==> config.mk <==
export PLATFORM = asap7
export DESIGN_NAME = spi_xfer_sched
export DESIGN_NICKNAME = d
export VERILOG_FILES = /design/src/rtl/spi_sched_pkg.sv /design/src/rtl/spi_sched_arb.sv /design/src/rtl/spi_xfer_sched.sv
export SDC_FILE = /design/constraint.sdc
export NUM_CORES = 1
export LEC_CHECK = 0
export BUFFER_PORTS_ARGS = -buffer_cell BUFx2_ASAP7_75t_R
export CELL_PAD_IN_SITES_DETAIL_PLACEMENT = 1
export CELL_PAD_IN_SITES_GLOBAL_PLACEMENT = 1
export CORE_MARGIN = 0.5
export CORE_UTILIZATION = 48
export CORNER = BC
export CTS_BUF_LIST = BUFx16f_ASAP7_75t_R
export CTS_CLUSTER_SIZE = 10
export DETAILED_ROUTE_END_ITERATION = 16
export PLACE_DENSITY_LB_ADDON = 0.25
export REMOVE_ABC_BUFFERS = 1
export SYNTH_ARGS = -nofsm -noshare
export SYNTH_HDL_FRONTEND = slang
export SYNTH_SLANG_ARGS = --single-unit
export TNS_END_PERCENT = 10
==> constraint.sdc <==
# times in ps, capacitances in fF
create_clock -name Clk_i -period 300 [get_ports Clk_i]
set_input_delay 15 -clock Clk_i [delete_from_list [all_inputs] [get_ports Clk_i]]
set_output_delay 15 -clock Clk_i [all_outputs]
set_load 1 [all_outputs]
==> src/rtl/spi_sched_pkg.sv <==
// Shared types and constants for the SPI transfer scheduler.
package spi_sched_pkg;

  localparam int BYTE_W  = 8;
  localparam int DIV_MIN = 4;
  localparam int GAP_MIN = 4;

  typedef enum logic [2:0] {
    ST_IDLE  = 3'd0,
    ST_SETUP = 3'd1,
    ST_HIGH  = 3'd2,
    ST_LOW   = 3'd3,
    ST_HOLD  = 3'd4,
    ST_GAP   = 3'd5
  } sched_st_t;

endpackage

==> src/rtl/spi_sched_arb.sv <==
// NREQ-way arbiter producing a one-hot winner.
// SPI_SCHED_RR_EN defined: round-robin, search starts after the last grant.
// SPI_SCHED_RR_EN undefined: fixed priority, lowest index wins, no state.
module spi_sched_arb #(
  parameter int NREQ = 2
) (
`ifdef SPI_SCHED_RR_EN
  input  logic            clk,
  input  logic            rst,
  input  logic            upd,
`endif
  input  logic [NREQ-1:0] req,
  output logic [NREQ-1:0] win,
  output logic            any
);

`ifdef SPI_SCHED_RR_EN
  localparam int PW = (NREQ > 1) ? $clog2(NREQ) : 1;

  logic [PW-1:0] ptr;
  logic [PW-1:0] win_idx;

  // Rotating search starting at the pointer; first requester found wins.
  always_comb begin
    int  k;
    logic found;
    logic take;
    win     = '0;
    win_idx = '0;
    found   = 1'b0;
    take    = 1'b0;
    k       = 0;
    any     = |req;
    for (int i = 0; i < NREQ; i++) begin
      k       = (i + int'(ptr)) % NREQ;
      take    = !found && req[k];
      win[k]  = win[k] | take;
      win_idx = take ? PW'(k) : win_idx;
      found   = found | take;
    end
  end

  // Pointer moves to the requester after the one just granted.
  always_ff @(posedge clk) begin
    if (rst) begin
      ptr <= '0;
    end else if (upd) begin
      ptr <= (win_idx == PW'(NREQ - 1)) ? '0 : win_idx + PW'(1);
    end else begin
      ptr <= ptr;
    end
  end
`else
  // Fixed priority: lowest set request bit wins.
  always_comb begin
    logic found;
    logic take;
    win   = '0;
    found = 1'b0;
    take  = 1'b0;
    any   = |req;
    for (int i = 0; i < NREQ; i++) begin
      take   = !found && req[i];
      win[i] = take;
      found  = found | take;
    end
  end
`endif

endmodule

==> src/rtl/spi_xfer_sched.sv <==
// SPI master transfer scheduler: arbitrates NREQ requesters onto one
// mode-0 SPI bus and runs one full-duplex byte per grant.
// Optional SPI_SCHED_RR_EN selects round-robin arbitration (see spi_sched_arb).
module spi_xfer_sched
  import spi_sched_pkg::*;
#(
  parameter int NREQ  = 2,
  parameter int NSLV  = 4,
  parameter int DIV   = 4,
  parameter int GAP   = 4,
  localparam int SLV_W = (NSLV > 1) ? $clog2(NSLV) : 1
) (
  input  logic                     Clk_i,
  input  logic                     Rst_i,
  input  logic [NREQ-1:0]          Req_i,
  input  logic [NREQ*SLV_W-1:0]    Slv_i,
  input  logic [NREQ*BYTE_W-1:0]   TxData_i,
  output logic [NREQ-1:0]          Gnt_o,
  output logic [NREQ-1:0]          Done_o,
  output logic [BYTE_W-1:0]        RxData_o,
  output logic                     Busy_o,
  output logic                     sck_o,
  output logic                     mosi_o,
  output logic [NSLV-1:0]          ss_o,
  input  logic                     miso_i
);

  localparam int CNT_MAX = (DIV > GAP) ? DIV : GAP;
  localparam int CW      = $clog2(CNT_MAX + 1);

  if (DIV < DIV_MIN) begin : g_div_chk
    $error("spi_xfer_sched: DIV must be >= %0d", DIV_MIN);
  end
  if (GAP < GAP_MIN) begin : g_gap_chk
    $error("spi_xfer_sched: GAP must be >= %0d", GAP_MIN);
  end

  sched_st_t         state;
  logic [CW-1:0]     cnt;
  logic [3:0]        bit_cnt;
  logic [BYTE_W-1:0] tx_sr;
  logic [BYTE_W-1:0] rx_sr;
  logic              slv_ok;

  logic [NREQ-1:0]   win;
  logic              any_req;
  logic [SLV_W-1:0]  slv_sel;
  logic [BYTE_W-1:0] tx_sel;
  logic [NSLV-1:0]   ss_dec;
  logic              slv_in_range;

`ifdef SPI_SCHED_RR_EN
  logic grant_evt;
  assign grant_evt = (state == ST_IDLE) && any_req;
`endif

  spi_sched_arb #(.NREQ(NREQ)) u_arb (
`ifdef SPI_SCHED_RR_EN
    .clk (Clk_i),
    .rst (Rst_i),
    .upd (grant_evt),
`endif
    .req (Req_i),
    .win (win),
    .any (any_req)
  );

  // Route the winner's slave index and byte to the capture point.
  always_comb begin
    slv_sel = '0;
    tx_sel  = '0;
    for (int i = 0; i < NREQ; i++) begin
      slv_sel = win[i] ? Slv_i[i*SLV_W +: SLV_W]       : slv_sel;
      tx_sel  = win[i] ? TxData_i[i*BYTE_W +: BYTE_W]  : tx_sel;
    end
  end

  // Decode slave index to one-hot SS; out-of-range indices select nobody.
  always_comb begin
    ss_dec = '0;
    for (int j = 0; j < NSLV; j++) begin
      ss_dec[j] = (int'(slv_sel) == j);
    end
    slv_in_range = (int'(slv_sel) < NSLV);
  end

  // Transfer FSM with half-period counter, bit counter and shift registers.
  // The GAP state runs GAP-1 cycles; the mandatory IDLE cycle makes up the
  // remaining SS-low cycle so the next grant lands exactly GAP cycles later.
  always_ff @(posedge Clk_i) begin
    if (Rst_i) begin
      state    <= ST_IDLE;
      cnt      <= '0;
      bit_cnt  <= 4'd0;
      tx_sr    <= '0;
      rx_sr    <= '0;
      slv_ok   <= 1'b0;
      Gnt_o    <= '0;
      Done_o   <= '0;
      RxData_o <= '0;
      Busy_o   <= 1'b0;
      sck_o    <= 1'b0;
      mosi_o   <= 1'b0;
      ss_o     <= '0;
    end else begin
      Done_o <= '0;
      case (state)
        ST_IDLE: begin
          cnt <= '0;
          if (any_req) begin
            state   <= ST_SETUP;
            Gnt_o   <= win;
            ss_o    <= ss_dec;
            slv_ok  <= slv_in_range;
            tx_sr   <= tx_sel;
            mosi_o  <= tx_sel[BYTE_W-1];
            bit_cnt <= 4'd0;
            Busy_o  <= 1'b1;
          end else begin
            Busy_o  <= 1'b0;
          end
        end
        ST_SETUP, ST_LOW: begin
          if (cnt == CW'(DIV - 1)) begin
            cnt     <= '0;
            state   <= ST_HIGH;
            sck_o   <= 1'b1;
            rx_sr   <= {rx_sr[BYTE_W-2:0], miso_i};
            bit_cnt <= bit_cnt + 4'd1;
          end else begin
            cnt <= cnt + CW'(1);
          end
        end
        ST_HIGH: begin
          if (cnt == CW'(DIV - 1)) begin
            cnt   <= '0;
            sck_o <= 1'b0;
            if (bit_cnt == 4'd8) begin
              state <= ST_HOLD;
            end else begin
              state  <= ST_LOW;
              tx_sr  <= {tx_sr[BYTE_W-2:0], 1'b0};
              mosi_o <= tx_sr[BYTE_W-2];
            end
          end else begin
            cnt <= cnt + CW'(1);
          end
        end
        ST_HOLD: begin
          if (cnt == CW'(DIV - 1)) begin
            cnt      <= '0;
            state    <= ST_GAP;
            RxData_o <= slv_ok ? rx_sr : 8'h00;
            Done_o   <= Gnt_o;
            Gnt_o    <= '0;
            ss_o     <= '0;
            mosi_o   <= 1'b0;
          end else begin
            cnt <= cnt + CW'(1);
          end
        end
        ST_GAP: begin
          if (cnt == CW'(GAP - 2)) begin
            cnt    <= '0;
            state  <= ST_IDLE;
            Busy_o <= 1'b0;
          end else begin
            cnt <= cnt + CW'(1);
          end
        end
        default: begin
          state  <= ST_IDLE;
          cnt    <= '0;
          Gnt_o  <= '0;
          ss_o   <= '0;
          sck_o  <= 1'b0;
          Busy_o <= 1'b0;
        end
      endcase
    end
  end

endmodule

# After elaboration in Yosys (flattened, before gate mapping)
# Cells that the tools add are included.
[word_totals] register_bits=45 input_bits=25
[classes] n_reduce_logical=23 bitwise=5 n_mux=38 addsub=2 n_eq_ne=17
[ops] operator="3-bit 2-to-1 mux" n=8
[ops] operator="8-bit 2-to-1 mux" n=3
[ops] operator="7-bit 2-to-1 mux" n=3
[ops] operator="4-bit 2-to-1 mux" n=4
[ops] operator="3-bit case mux with 5 select lines" n=1
[ops] operator="7-bit case mux with 2 select lines" n=1
[ops] operator="3-bit by 2-bit equality test with 1-bit output, second input constant" n=4
[ops] operator="2-bit != test, second input constant" n=6
[ops] operator="4-bit case mux with 3 select lines" n=1
[ops] operator="5-bit AND reduction" n=2
[ops] operator="1-bit case mux with 3 select lines" n=3
[ops] operator="3-bit AND reduction" n=3
[ops] operator="2-bit 2-to-1 mux" n=4
[ops] operator="4-bit case mux with 2 select lines" n=1
[ops] operator="2-bit AND reduction" n=4
[ops] operator="4-bit OR reduction" n=2
[ops] operator="1-bit 2-to-1 mux" n=7
[ops] operator="3-bit equality test, second input constant" n=2
[ops] operator="2-bit case mux with 3 select lines" n=1
[ops] operator="3-bit case mux with 2 select lines" n=1
[ops] operator="3-bit OR reduction" n=2
[ops] operator="1-bit NOT" n=5
[ops] operator="4-bit by 1-bit adder with 4-bit output, second input constant" n=1
[ops] operator="2-bit equality test, second input constant" n=2
[ops] operator="12 further kinds" n=14

# Logic depth before layout (Yosys ltp)
# Gate-level depths: netlist of the first run.
[depth] depth_word=6 ltp_mapped=7

# Modules after synthesis
# From an unflattened synthesis of the first run, not the netlist that was laid out.
[unflattened] hier_cells=275 area_unflattened_um2=34.511
[modules_own_cells] module="spi_xfer_sched" cells_per_inst=271 seq_area_each_um2=13.122 instances=1 area_per_inst_um2=34.146
[modules_own_cells] module="spi_sched_arb" cells_per_inst=4 seq_area_each_um2=0.000 instances=1 area_per_inst_um2=0.364

# Worst setup path before layout of the first run
# OpenSTA, ideal clock, no wires.
[synth_timing] path_kind="register -> register" start="reg cnt[2]" end="reg bit_cnt[3]" required_time_ps=284.8 setup_ps=15.2 synth_period_minus_slack_ps=182.0 path_stages_with_launch=7 slack_ps=118.0 t_arrival_ps=166.8 n_path_buf=1 path_cell_list="DFFHQNx1 BUFx6f INVx3 OR5x2 OR4x2 XNOR2x1 AND3x2"
[synth_between] elab_chain_cells=3
[synth_rtl] element="start: declaration" line_no="spi_xfer_sched.sv:39" text="logic [CW-1:0] cnt;"
[synth_rtl] element="start signal: assignment" line_no="spi_xfer_sched.sv:131" text="cnt <= cnt + CW'(1);"
[synth_rtl] element="start signal: assignment" line_no="spi_xfer_sched.sv:146" text="cnt <= cnt + CW'(1);"
[synth_rtl] element="start signal: assignment" line_no="spi_xfer_sched.sv:159" text="cnt <= cnt + CW'(1);"
[synth_rtl] element="3-bit by 2-bit equality test with 1-bit output" line_no="spi_xfer_sched.sv:124" text="if (cnt == CW'(DIV - 1)) begin"
[synth_rtl] element="2-bit != test (no line)"
[synth_rtl] element="3-bit AND reduction (no line)"
[synth_rtl] element="end signal: assignment" line_no="spi_xfer_sched.sv:129" text="bit_cnt <= bit_cnt + 4'd1;"
[synth_rtl] element="end: declaration" line_no="spi_xfer_sched.sv:40" text="logic [3:0] bit_cnt;"
# No other way between the ends.
# A chain may end at the register's enable or synchronous reset.

# Worst setup path after layout of the first run
[layout_timing] start="reg state[0]" end="reg RxData_o[0]"
[layout_between] elab_chain_cells=2
[layout_rtl] element="start: declaration" line_no="spi_xfer_sched.sv:38" text="sched_st_t state;"
[layout_rtl] element="start signal: assignment" line_no="spi_xfer_sched.sv:92" text="state <= ST_IDLE;"
[layout_rtl] element="start signal: assignment" line_no="spi_xfer_sched.sv:111" text="state <= ST_SETUP;"
[layout_rtl] element="start signal: assignment" line_no="spi_xfer_sched.sv:126" text="state <= ST_HIGH;"
[layout_rtl] element="3-bit equality test" line_no="spi_xfer_sched.sv:107" text="case (state)"
[layout_rtl] element="2-bit AND reduction (no line)"
[layout_rtl] element="end signal: assignment" line_no="spi_xfer_sched.sv:153" text="RxData_o <= slv_ok ? rx_sr : 8'h00;"
[layout_rtl] element="end: declaration" line_no="spi_xfer_sched.sv:20" text="output logic [BYTE_W-1:0] RxData_o,"
# No other way between the ends.

==> impl_results.md, run 1 <==
* Top FF cell, synth: DFFHQNx1
* Slew Limit Fails at 0
* Worst skew pair latency at 32 ps
* Power Dens Cells at 23600 nW/um2
* Starting Density at 48.8%
* Period utilisation layout at 71.0%
* Post-synth top area cell: DFFHQNx1
* Core ar. at 70.1 um2
* Root Buffer: BUFx16f
* Total Routing Usage GR at 8.89%
* FF+latch area at 13.1 um2
* Peak supply drop at 6.08 mV
* Worst setup EP type: flop
* Final setup fails at 0
* Final nets at 329
* M3 wire length at 285 um
* Residual DRC count at 0
* Final ANT Viol Nets at 0
* Vias at 2406
* Die W at 9.44 um
* First-pass GRT wire length at 1.01 mm
* Unrepaired setup endpoints after global routing: no
* CP Class: flop to flop
* Seq/Total Area, Yosys at 38.4%
* Post-detail-place hpwl at 457 um
* Setup Buffers After CTS at 0
* Post-synth top cells: DFFHQNx1 (45), INVx1 (43), NAND2x1 (19)
* Pre-Repair DR Iteration Count at 3
* CP required at 322 ps
* Synthesis-to-finish area growth at 15.3%
* Drt initial violations at 85
* ANT cells at 0
* Post-Syn Area at 34.2 um2
* Die ar. at 89.1 um2
* I/O pin cnt at 44
* Clk buf depth at 2
* M2 Wirelength at 270 um
* Max Clock Skew at 2.18 ps
* Count leader, synth: DFFHQNx1
* Worst Hold Depth at 2
* Leak at 24.3 nW
* Power Total at 928 uW
* Routed len/inst at 1.69 um
* Distinct cell type count after synthesis at 39
* DRT Wirelength at 620 um
* Maxcap violations at 0
* Ys async rst share at 0%
* CTS Buf Count at 5
* Via/cell ratio at 6.56
* Die Y at 9.44 um
* R2R Setup Slk at 87 ps
* # clock sinks at 45
* WP data arrival at 235 ps
* Min-delay worst type: input pin to flop
* Synthesized instance count at 271
* Post-CTS resize count at 0
* Crit path max fanout at 11
* Pin count of the biggest net entering global routing at 20
* Post-synthesis register bit count at 45
* Hold Vio Cnt, Final at 0
* Top cells by area, synth: DFFHQNx1 (38%), OA211x2 (6.1%), INVx1 (5.5%)
* TritonCTS clock tree: done
* Share of cells above drive strength 1 at 38.7%
* Max_slew headroom at 70.0%
* Gpl congestion at 0.502
* Synthesis Warnings at 1
* M4 wire length at 38 um
* Vias in the first global route at 2298
* Worst Setup Start Kind: flop
* CTS H-tree lvls at 2
* Floorplan row count at 31
* Synthesized area per cell at 0.126 um2
* Overflow after GRT at 0
* Fill cells at 512
* Port bufs at 43
* Setup tns final at 0 ps
* Status: finished clean
* Hold buffers post-CTS at 0
* Multi-input logic area at 17.4 um2
* Final min period at 213 ps
* CTS clock-pin slew for the worst setup and hold paths at 9 ps
* Slew @ Worst Pin at 96.1 ps
* Fmax at 4700 MHz
* Top-area cell type share of the netlist area at 38.4%
* Reg2reg path depth at 5
worst max-delay path, cell delays in order, from the launching register on:
cell and delay, ps:
DFFHQNx1 66, NAND2x2 31, NOR2x1 37, NAND2x2 31, AND2x2 21, OA21x2 15
power breakdown:
| group | total [mW] | switching, mW | internal [mW] | leakage [nW] |
|---|---|---|---|---|
| registers | 0.339 | 0.0453 | 0.294 | 7.36 |
| logic | 0.342 | 0.174 | 0.169 | 15.2 |
| clock network | 0.246 | 0.0912 | 0.155 | 1.73 |
| total | 0.928 | 0.310 | 0.618 | 24.3 |
kinds of logic (layout without fill, tap and decap cells):
kind of cell,after synthesis,in the layout,share of synthesized area [%]
AO/OA/AOI/OAI,86,86,29.3
XOR/XNOR,3,3,1.45
buffers and inverters,64,98,10.8
flip-flops,45,45,38.4
AND/OR/NAND/NOR,73,73,20.1
layer usage:
layer  part of all wire, %  GRT usage, %  up-vias
M7                       0             0        -
M6                       0             0        0
M5                     4.2          2.94        0
M4                     6.1          2.41       37
M3                      46          17.0      100
M2                      44          21.0     1287
M1                       -             -      982
sequential cells by signal, indices dropped and copies added (netlist names):
register and count:
ss_o 4, Gnt_o 2, Done_o 2, RxData_o 8, rx_sr 8, state 3
mosi_o 1, Busy_o 1, slv_ok 1, sck_o 1, tx_sr 7, bit_cnt 4
cnt 3
path summary, 6_finish.rpt:
| check | start | end |
|---|---|---|
| max | state[0] | RxData_o[0] |
| min | Rst_i | RxData_o[4] |
| max reg2reg | state[0] | RxData_o[0] |
| min reg2reg | Busy_o | Busy_o |
cells in the final DEF (no fill, tap or decap), types with 3 or more instances in the layout:
| cell | count |
|---|---|
| OA21x2 | 15 |
| OA211x2 | 18 |
| OR2x2 | 4 |
| NAND2x1 | 19 |
| OAI22x1 | 7 |
| INVx2 | 4 |
| BUFx16f | 5 |
| AO21x1 | 18 |
| AO221x1 | 6 |
| AND3x1 | 3 |
| OR3x1 | 11 |
| AND4x1 | 4 |
| NAND2x2 | 3 |
| BUFx2 | 43 |
| DFFHQNx1 | 45 |
| NOR2x1 | 9 |
| AND2x2 | 12 |
| INVx1 | 43 |
| AOI21x1 | 10 |
| AOI22x1 | 3 |
area by class of cell:
class	instances	area share, %
flip-flops and latches	45	33.3
inverters	46	5.33
clock inverters	3	0.444
well taps	62	4.59
clock buffers	5	4.07
repair buffers	44	8.18
multi-input cells	162	44.1
stage by stage:
step / util, % / instances / hold WS, ps / area, um2 / setup WS [ps]
finish: 56.2 / 367 / 9.76 / 39.4 / 87.1
global route: 56.2 / 367 / 10.4 / 39.4 / 77.5
CTS: 56.2 / 367 / 9.43 / 39.4 / 87.8
detailed placement: 53.7 / 359 / 43.1 / 37.6 / 84.1
global placement: 53.7 / 359 / 42.9 / 37.6 / 89.5
floorplan: - / 253 / 9.73 / 32.6 / 101
No activity file was read; power rests on OpenSTA's default activity.
==> run 2, diff against run 1 <==
Settings changed: CORE_UTILIZATION 48 to 40.
Clock period 300 ps to 193 ps, I/O delays scaled along.
==> run 2 against run 1 <==
  * Largest power group unchanged
  * Sequential share of layout area is 1.7 points lower
  * Worst hold slack worse by 5.2 ps
  * Register-to-register slack worse by 80 ps
  * Non-clock buffer count rose by 21
==> impl_results.md, run 2 (same netlist as run 1, synthesis figures left out) <==
* Status: finished clean (unchanged)
* DRT Wirelength at 676 um (was 620 um)
* Power Dens Cells at 36400 nW/um2 (was 23600 nW/um2)
* Fmax at 5380 MHz (was 4700 MHz)
* CTS H-tree lvls at 2 (unchanged)
* Post-detail-place hpwl at 512 um (was 457 um)
* WP data arrival at 208 ps (was 235 ps)
* Worst skew pair latency at 32 ps (about the same)
* Power Total at 1.51 mW (was 928 uW)
* Maxcap violations at 0 (unchanged)
* CTS clock-pin slew for the worst setup and hold paths at 10 ps (was 9 ps)
* Post-CTS resize count at 0 (unchanged)
* Final setup fails at 0 (unchanged)
* Worst setup margin at 7.08 ps (was 87.1 ps)
* Core ar. at 84.3 um2 (was 70.1 um2)
* Worst slack at placement at 7.65 ps (was 84.1 ps)
* Crit path max fanout at 6 (was 11)
* Hold Slack at 4.57 ps (was 9.76 ps)
* Slew @ Worst Pin at 56.5 ps (was 96.1 ps)
* Hold buffers post-CTS at 0 (unchanged)
* Unrepaired setup endpoints after global routing: no (unchanged)
* Final min period at 186 ps (was 213 ps)
* Share of cells above drive strength 1 at 42.3% (was 38.7%)
* Die W at 10.2 um (was 9.44 um)
* Setup Buffers After CTS at 0 (unchanged)
* TritonCTS clock tree: done (unchanged)
* Max Clock Skew at 2.65 ps (was 2.18 ps)
* Die Y at 10.2 um (was 9.44 um)
* Via/cell ratio at 6.42 (was 6.56)
* Finished Layout Cells at 394 (was 367)
* Pre-Repair DR Iteration Count at 4 (was 3)
* CP cell instances: INVx4 > OR5x2 > OR4x2 > XNOR2x1 > AND3x2 (was NAND2x2 > NOR2x1 > NAND2x2 > AND2x2 > OA21x2)
* Drt initial violations at 48 (was 85)
* # clock sinks at 45 (unchanged)
* CP max stage cell: DFFHQNx1 (unchanged)
* Die ar. at 105 um2 (was 89.1 um2)
* Commonest non-fill, non-tap cells in the layout: DFFHQNx1 (45), INVx1 (44), BUFx2 (43) (was DFFHQNx1 (45), INVx1 (43), BUFx2 (43))
* Commonest non-fill, non-tap cell in the layout: DFFHQNx1 (unchanged)
* Leak at 26.6 nW (was 24.3 nW)
* Dpl cells at 386 (was 359)
* End-of-flow core utilization at 49.2% (was 56.2%)
* Overflow after GRT at 0 (unchanged)
* Pin count of the biggest net entering global routing at 19 (was 20)
* Largest stage delay, worst path at 57 ps (was 66 ps)
* Root Buffer: BUFx16f (unchanged)
* Residual DRC count at 0 (unchanged)
* Floorplan row count at 34 (was 31)
* Biggest regs: RxData_o x8, rx_sr x8, tx_sr x7 (unchanged)
* CP required at 215 ps (was 322 ps)
* First-pass GRT wire length at 1.09 mm (was 1.01 mm)
* Routed len/inst at 1.72 um (was 1.69 um)
* Vias in the first global route at 2392 (was 2298)
* CTS Buf Count at 5 (unchanged)
* Delay-heaviest family, CP: simple AND/OR/NAND/NOR gates (unchanged)
* Starting Density at 40.6% (was 48.8%)
* Final ANT Viol Nets at 0 (unchanged)
* Setup tns final at 0 ps (unchanged)
* Peak supply drop at 9.14 mV (was 6.08 mV)
* Port bufs at 43 (unchanged)
* I/O pin cnt at 44 (unchanged)
* Max_slew headroom at 82.3% (was 70.0%)
* Slew Limit Fails at 0 (unchanged)
* Worst Path Buf+Inv at 1 (was 0)
* Clk buf depth at 2 (unchanged)
* Vias at 2529 (was 2406)
* Period utilisation layout at 96.3% (was 71.0%)
* Hold Vio Cnt, Final at 0 (unchanged)
* Final nets at 350 (was 329)
* ANT cells at 0 (unchanged)
* Min-delay worst type: input pin to flop (unchanged)
* Gpl congestion at 0.527 (was 0.502)
* Dpl cell area at 39.7 um2 (was 37.6 um2)
* Synthesis-to-finish area growth at 21.3% (was 15.3%)
* Total Routing Usage GR at 8.38% (was 8.89%)
* Worst Setup Start Kind: flop (unchanged)
* CP Class: flop to flop (unchanged)
* Design area at 41.5 um2 (was 39.4 um2)
* Worst setup EP type: flop (unchanged)
==> run 2: cell types whose count changed in the layout (fill, tap and decap cells not counted), sizes merged <==
cell,delta
BUF,+21
==> run 2: power breakdown <==
| group | internal, mW | leakage [nW] | switching (mW) |
|---|---|---|---|
| Clock | 0.240 | 1.71 | 0.143 |
| Combinational | 0.311 | 17.5 | 0.311 |
| Sequential | 0.457 | 7.36 | 0.0455 |
| Total | 1.01 | 26.6 | 0.499 |
==> run 2: area by class of cell <==
type,count,area (um2)
clock buffers,5,1.60
clock inverters,3,0.160
fillers,598,42.8
inverters,46,2.10
multi-input cells,162,17.4
flip-flops and latches,45,13.1
well taps,68,1.98
repair buffers,65,5.12
==> run 2: path summary, 6_finish.rpt <==
path	startpoint	endpoint	slack [ps]	cells after the start
hold reg to reg	Busy_o	Busy_o	45	2
setup reg to reg	state[2]	bit_cnt[3]	7	5
hold / removal	TxData_i[0]	tx_sr[0]	5	4
setup / recovery	state[2]	bit_cnt[3]	7	5
==> run 2: layer usage <==
| metal | global-route usage, % | routed length [um] | up-vias | part of all wire (%) |
|---|---|---|---|---|
| M3 | 16.9 | 329 | 124 | 49 |
| M2 | 19.9 | 277 | 1346 | 41 |
| M5 | 1.62 | 16 | 0 | 2.4 |
| M4 | 2.05 | 53 | 34 | 7.8 |
| M6 | 0 | 0 | 0 | 0 |
| M7 | 0 | 0 | - | 0 |
| M1 | - | - | 1025 | - |
==> run 2: tightest hold or removal path, cell delays in order <==
cell	delay [ps]
BUFx2	11
AOI22x1	6
OR4x1	13
AOI21x1	7
==> run 3, diff against run 2 <==
Settings changed: ABC_AREA set to 1, CORE_UTILIZATION 40 to 41.
==> run 3 against run 2 <==
  * Global-route usage barely moved
  * Clock power rose by 19%
  * Worst hold slack improved by 3.4 ps
  * Final area rose by 13%
  * Critical path depth rose by 3
  * Utilization rose by 2.3 points
  * Die area rose by 8.7%
  * Synthesized cell count rose by 14%
  * Sequential power rose by 5.2%
  * Count of clock-buffer cells in the layout rose by 1
==> impl_results.md, run 3 <==
* Status: finished clean (unchanged)
* Die W at 10.7 um (was 10.2 um)
* Internal power at 1.05 mW (was 1.01 mW)
* Final min period at 187 ps (was 186 ps)
* Comb power frac at 45.1% (was 41.2%)
* Drt initial violations at 13 (was 48)
* Top cells by area, synth: DFFHQNx1 (34%), OAI21x1 (10%), AOI21x1 (9.1%) (was DFFHQNx1 (38%), OA211x2 (6.1%), INVx1 (5.5%))
* Setup Buffers After CTS at 0 (unchanged)
* Finished Layout Cells at 439 (was 394)
* Floorplan row count at 35 (was 34)
* Final setup fails at 0 (unchanged)
* Share of cells above drive strength 1 at 32.8% (was 42.3%)
* Leak at 29.4 nW (was 26.6 nW)
* Total Routing Usage GR at 8.35% (was 8.38%)
* Seq/Total Area, Yosys at 34.2% (was 38.4%)
* Switching part of the total at 41.2% (was 33.1%)
* Vias in the first global route at 2683 (was 2392)
* Fill cells at 650 (was 598)
* Period utilisation layout at 97.0% (was 96.3%)
* Synthesis Warnings at 1 (unchanged)
* Worst Setup Start Kind: flop (unchanged)
* Starting Density at 42.3% (was 40.6%)
* Multi-input logic area at 21.6 um2 (was 17.4 um2)
* Gpl congestion at 0.546 (was 0.527)
* Commonest non-fill, non-tap cell in the layout: INVx1 (was DFFHQNx1)
* Power Total at 1.79 mW (was 1.51 mW)
* Post-Syn Area at 38.4 um2 (was 34.2 um2)
* CTS clock-pin slew for the worst setup and hold paths at 12 ps (was 10 ps)
* Clk pwr share at 25.4% (about the same)
* Maxcap violations at 0 (unchanged)
* Port bufs at 43 (unchanged)
* Slew @ Worst Pin at 77.1 ps (was 56.5 ps)
* Clk buf depth at 2 (unchanged)
* Post-synth top cells: INVx1 (46), DFFHQNx1 (45), NAND2x1 (36) (was DFFHQNx1 (45), INVx1 (43), NAND2x1 (19))
* First-pass GRT wire length at 1.21 mm (was 1.09 mm)
* Via/cell ratio at 5.96 (was 6.42)
* Power Dens Cells at 38200 nW/um2 (was 36400 nW/um2)
* Post-synthesis register bit count at 45 (unchanged)
* Pre-Repair DR Iteration Count at 4 (unchanged)
* Max Clock Skew at 2.42 ps (was 2.65 ps)
* P_sw at 735 uW (was 499 uW)
* Synthesized area per cell at 0.124 um2 (was 0.126 um2)
* End-of-flow core utilization at 51.4% (was 49.2%)
* Top FF cell, synth: DFFHQNx1 (unchanged)
* Routed len/inst at 1.59 um (was 1.72 um)
* Post-synth top area cell: DFFHQNx1 (unchanged)
* Commonest non-fill, non-tap cells in the layout: INVx1 (46), DFFHQNx1 (44), BUFx2 (44) (was DFFHQNx1 (45), INVx1 (44), BUFx2 (43))
* Root Buffer: BUFx16f (unchanged)
* Vias at 2618 (was 2529)
* Final nets at 393 (was 350)
* Fmax at 5340 MHz (was 5380 MHz)
* Worst setup EP type: flop (unchanged)
* WP data arrival at 210 ps (was 208 ps)
* CP required at 216 ps (was 215 ps)
* Ys async rst share at 0% (unchanged)
* Min-delay worst type: input pin to flop (unchanged)
* TritonCTS clock tree: done (unchanged)
* Max_slew headroom at 75.9% (was 82.3%)
* Setup tns final at 0 ps (unchanged)
* CP Class: flop to flop (unchanged)
* Synthesized instance count at 310 (was 271)
* Synthesis-to-finish area growth at 21.7% (was 21.3%)
* Final ANT Viol Nets at 0 (unchanged)
* Die ar. at 114 um2 (was 105 um2)
* Post-detail-place hpwl at 553 um (was 512 um)
* Die Y at 10.7 um (was 10.2 um)
* # clock sinks at 45 (unchanged)
* Top-area cell type share of the netlist area at 34.2% (was 38.4%)
* Unrepaired setup endpoints after global routing: no (unchanged)
* Overflow after GRT at 0 (unchanged)
* Pin count of the biggest net entering global routing at 22 (was 19)
* Slew Limit Fails at 0 (unchanged)
* Residual DRC count at 0 (unchanged)
* FF+latch area at 13.1 um2 (about the same)
* Hold Slack at 8.00 ps (was 4.57 ps)
* CTS H-tree lvls at 2 (unchanged)
* Peak supply drop at 9.07 mV (was 9.14 mV)
* Distinct cell type count after synthesis at 25 (was 39)
* CTS Buf Count at 5 (unchanged)
* DRT Wirelength at 699 um (was 676 um)
* Dpl cells at 430 (was 386)
* Count leader, synth: INVx1 (was DFFHQNx1)
* I/O pin cnt at 44 (unchanged)
* Biggest regs: RxData_o x8, rx_sr x8, tx_sr x7 (unchanged)
* Core ar. at 90.8 um2 (was 84.3 um2)
* ANT cells at 0 (unchanged)
* Hold Vio Cnt, Final at 0 (unchanged)
* Worst skew pair latency at 33 ps (was 32 ps)
* Crit path max fanout at 10 (was 6)
* Seq pwr share at 29.5% (was 33.3%)
==> run 3: changes by cell type after synthesis, moves of 9 or more <==
cell,before,now
NAND2x1,19,36
NAND3x1,0,11
OR3x1,11,2
AOI21x1,10,30
AO21x1,18,6
NOR2x1,9,23
OA21x2,15,5
OAI21x1,2,34
==> run 3: layer usage <==
metal	GRT usage [%]	vias to the layer above	wire length, um	share of wire (%)
M2	18.4	1409	298	43
M3	17.7	67	355	51
M4	2.17	27	30	4.3
M7	0	-	0	0
M5	1.98	0	14	2.0
M1	-	1115	-	-
M6	0	0	0	0
==> run 3: power groups by stage <==
stage	clock network, mW	logic, mW	registers [mW]
global placement	0	0.800	0.536
detailed placement	0	0.807	0.538
floorplan	0	0.608	0.543
CTS	0.456	0.812	0.528
finish	0.454	0.805	0.528
global route	0.467	0.847	0.532
==> run 3: stage by stage <==
step	worst slack, ps	area (um2)
global placement	9.66	44.3
CTS	4.74	46.7
finish	5.74	46.7
floorplan	-32.1	37.0
global route	2.34	46.7
detailed placement	6.48	44.3
==> run 3: worst paths after layout <==
check | from | to | slack (ps) | cells past startpoint
setup / recovery | cnt[0] | state[2] | 6 | 8
hold / removal | miso_i | rx_sr[0] | 8 | 3
setup reg to reg | cnt[0] | state[2] | 6 | 8
hold reg to reg | ss_o[1] | ss_o[1] | 44 | 3
==> run 3: cell families (layout without fill, tap and decap cells) <==
kind of cell           after synthesis  count (layout)  share of synthesized area, %
buffers and inverters               66             125                          9.53
flip-flops                          45              45                          34.2
AND/OR/NAND/NOR                    105             105                          27.9
AO/OA/AOI/OAI                       94              94                          28.4
==> run 3: final cells by class <==
cell class	instances	area share (%)
clock buffer	6	4.12
clock inverter	2	0.905
inverter	50	4.80
multi-input combinational	199	46.3
sequential	45	28.1
tap	70	4.37
timing repair buffer	67	11.4
==> run 3: worst max-delay path, stage by stage (launching register included) <==
cell      delay (ps)
DFFHQNx1          46
NOR2x1            22
NAND2x2           20
INVx2             17
OAI21x1           14
BUFx6f            19
INVx2              9
NAND2x1           11
OA21x2            17
==> run 3: what timing repair did <==
item | CTS | global route
setup endpoints to repair | 0 | 11
hold endpoints to repair | 1 | 0
hold buffers | 1 | 0
gates resized for setup | 0 | 1
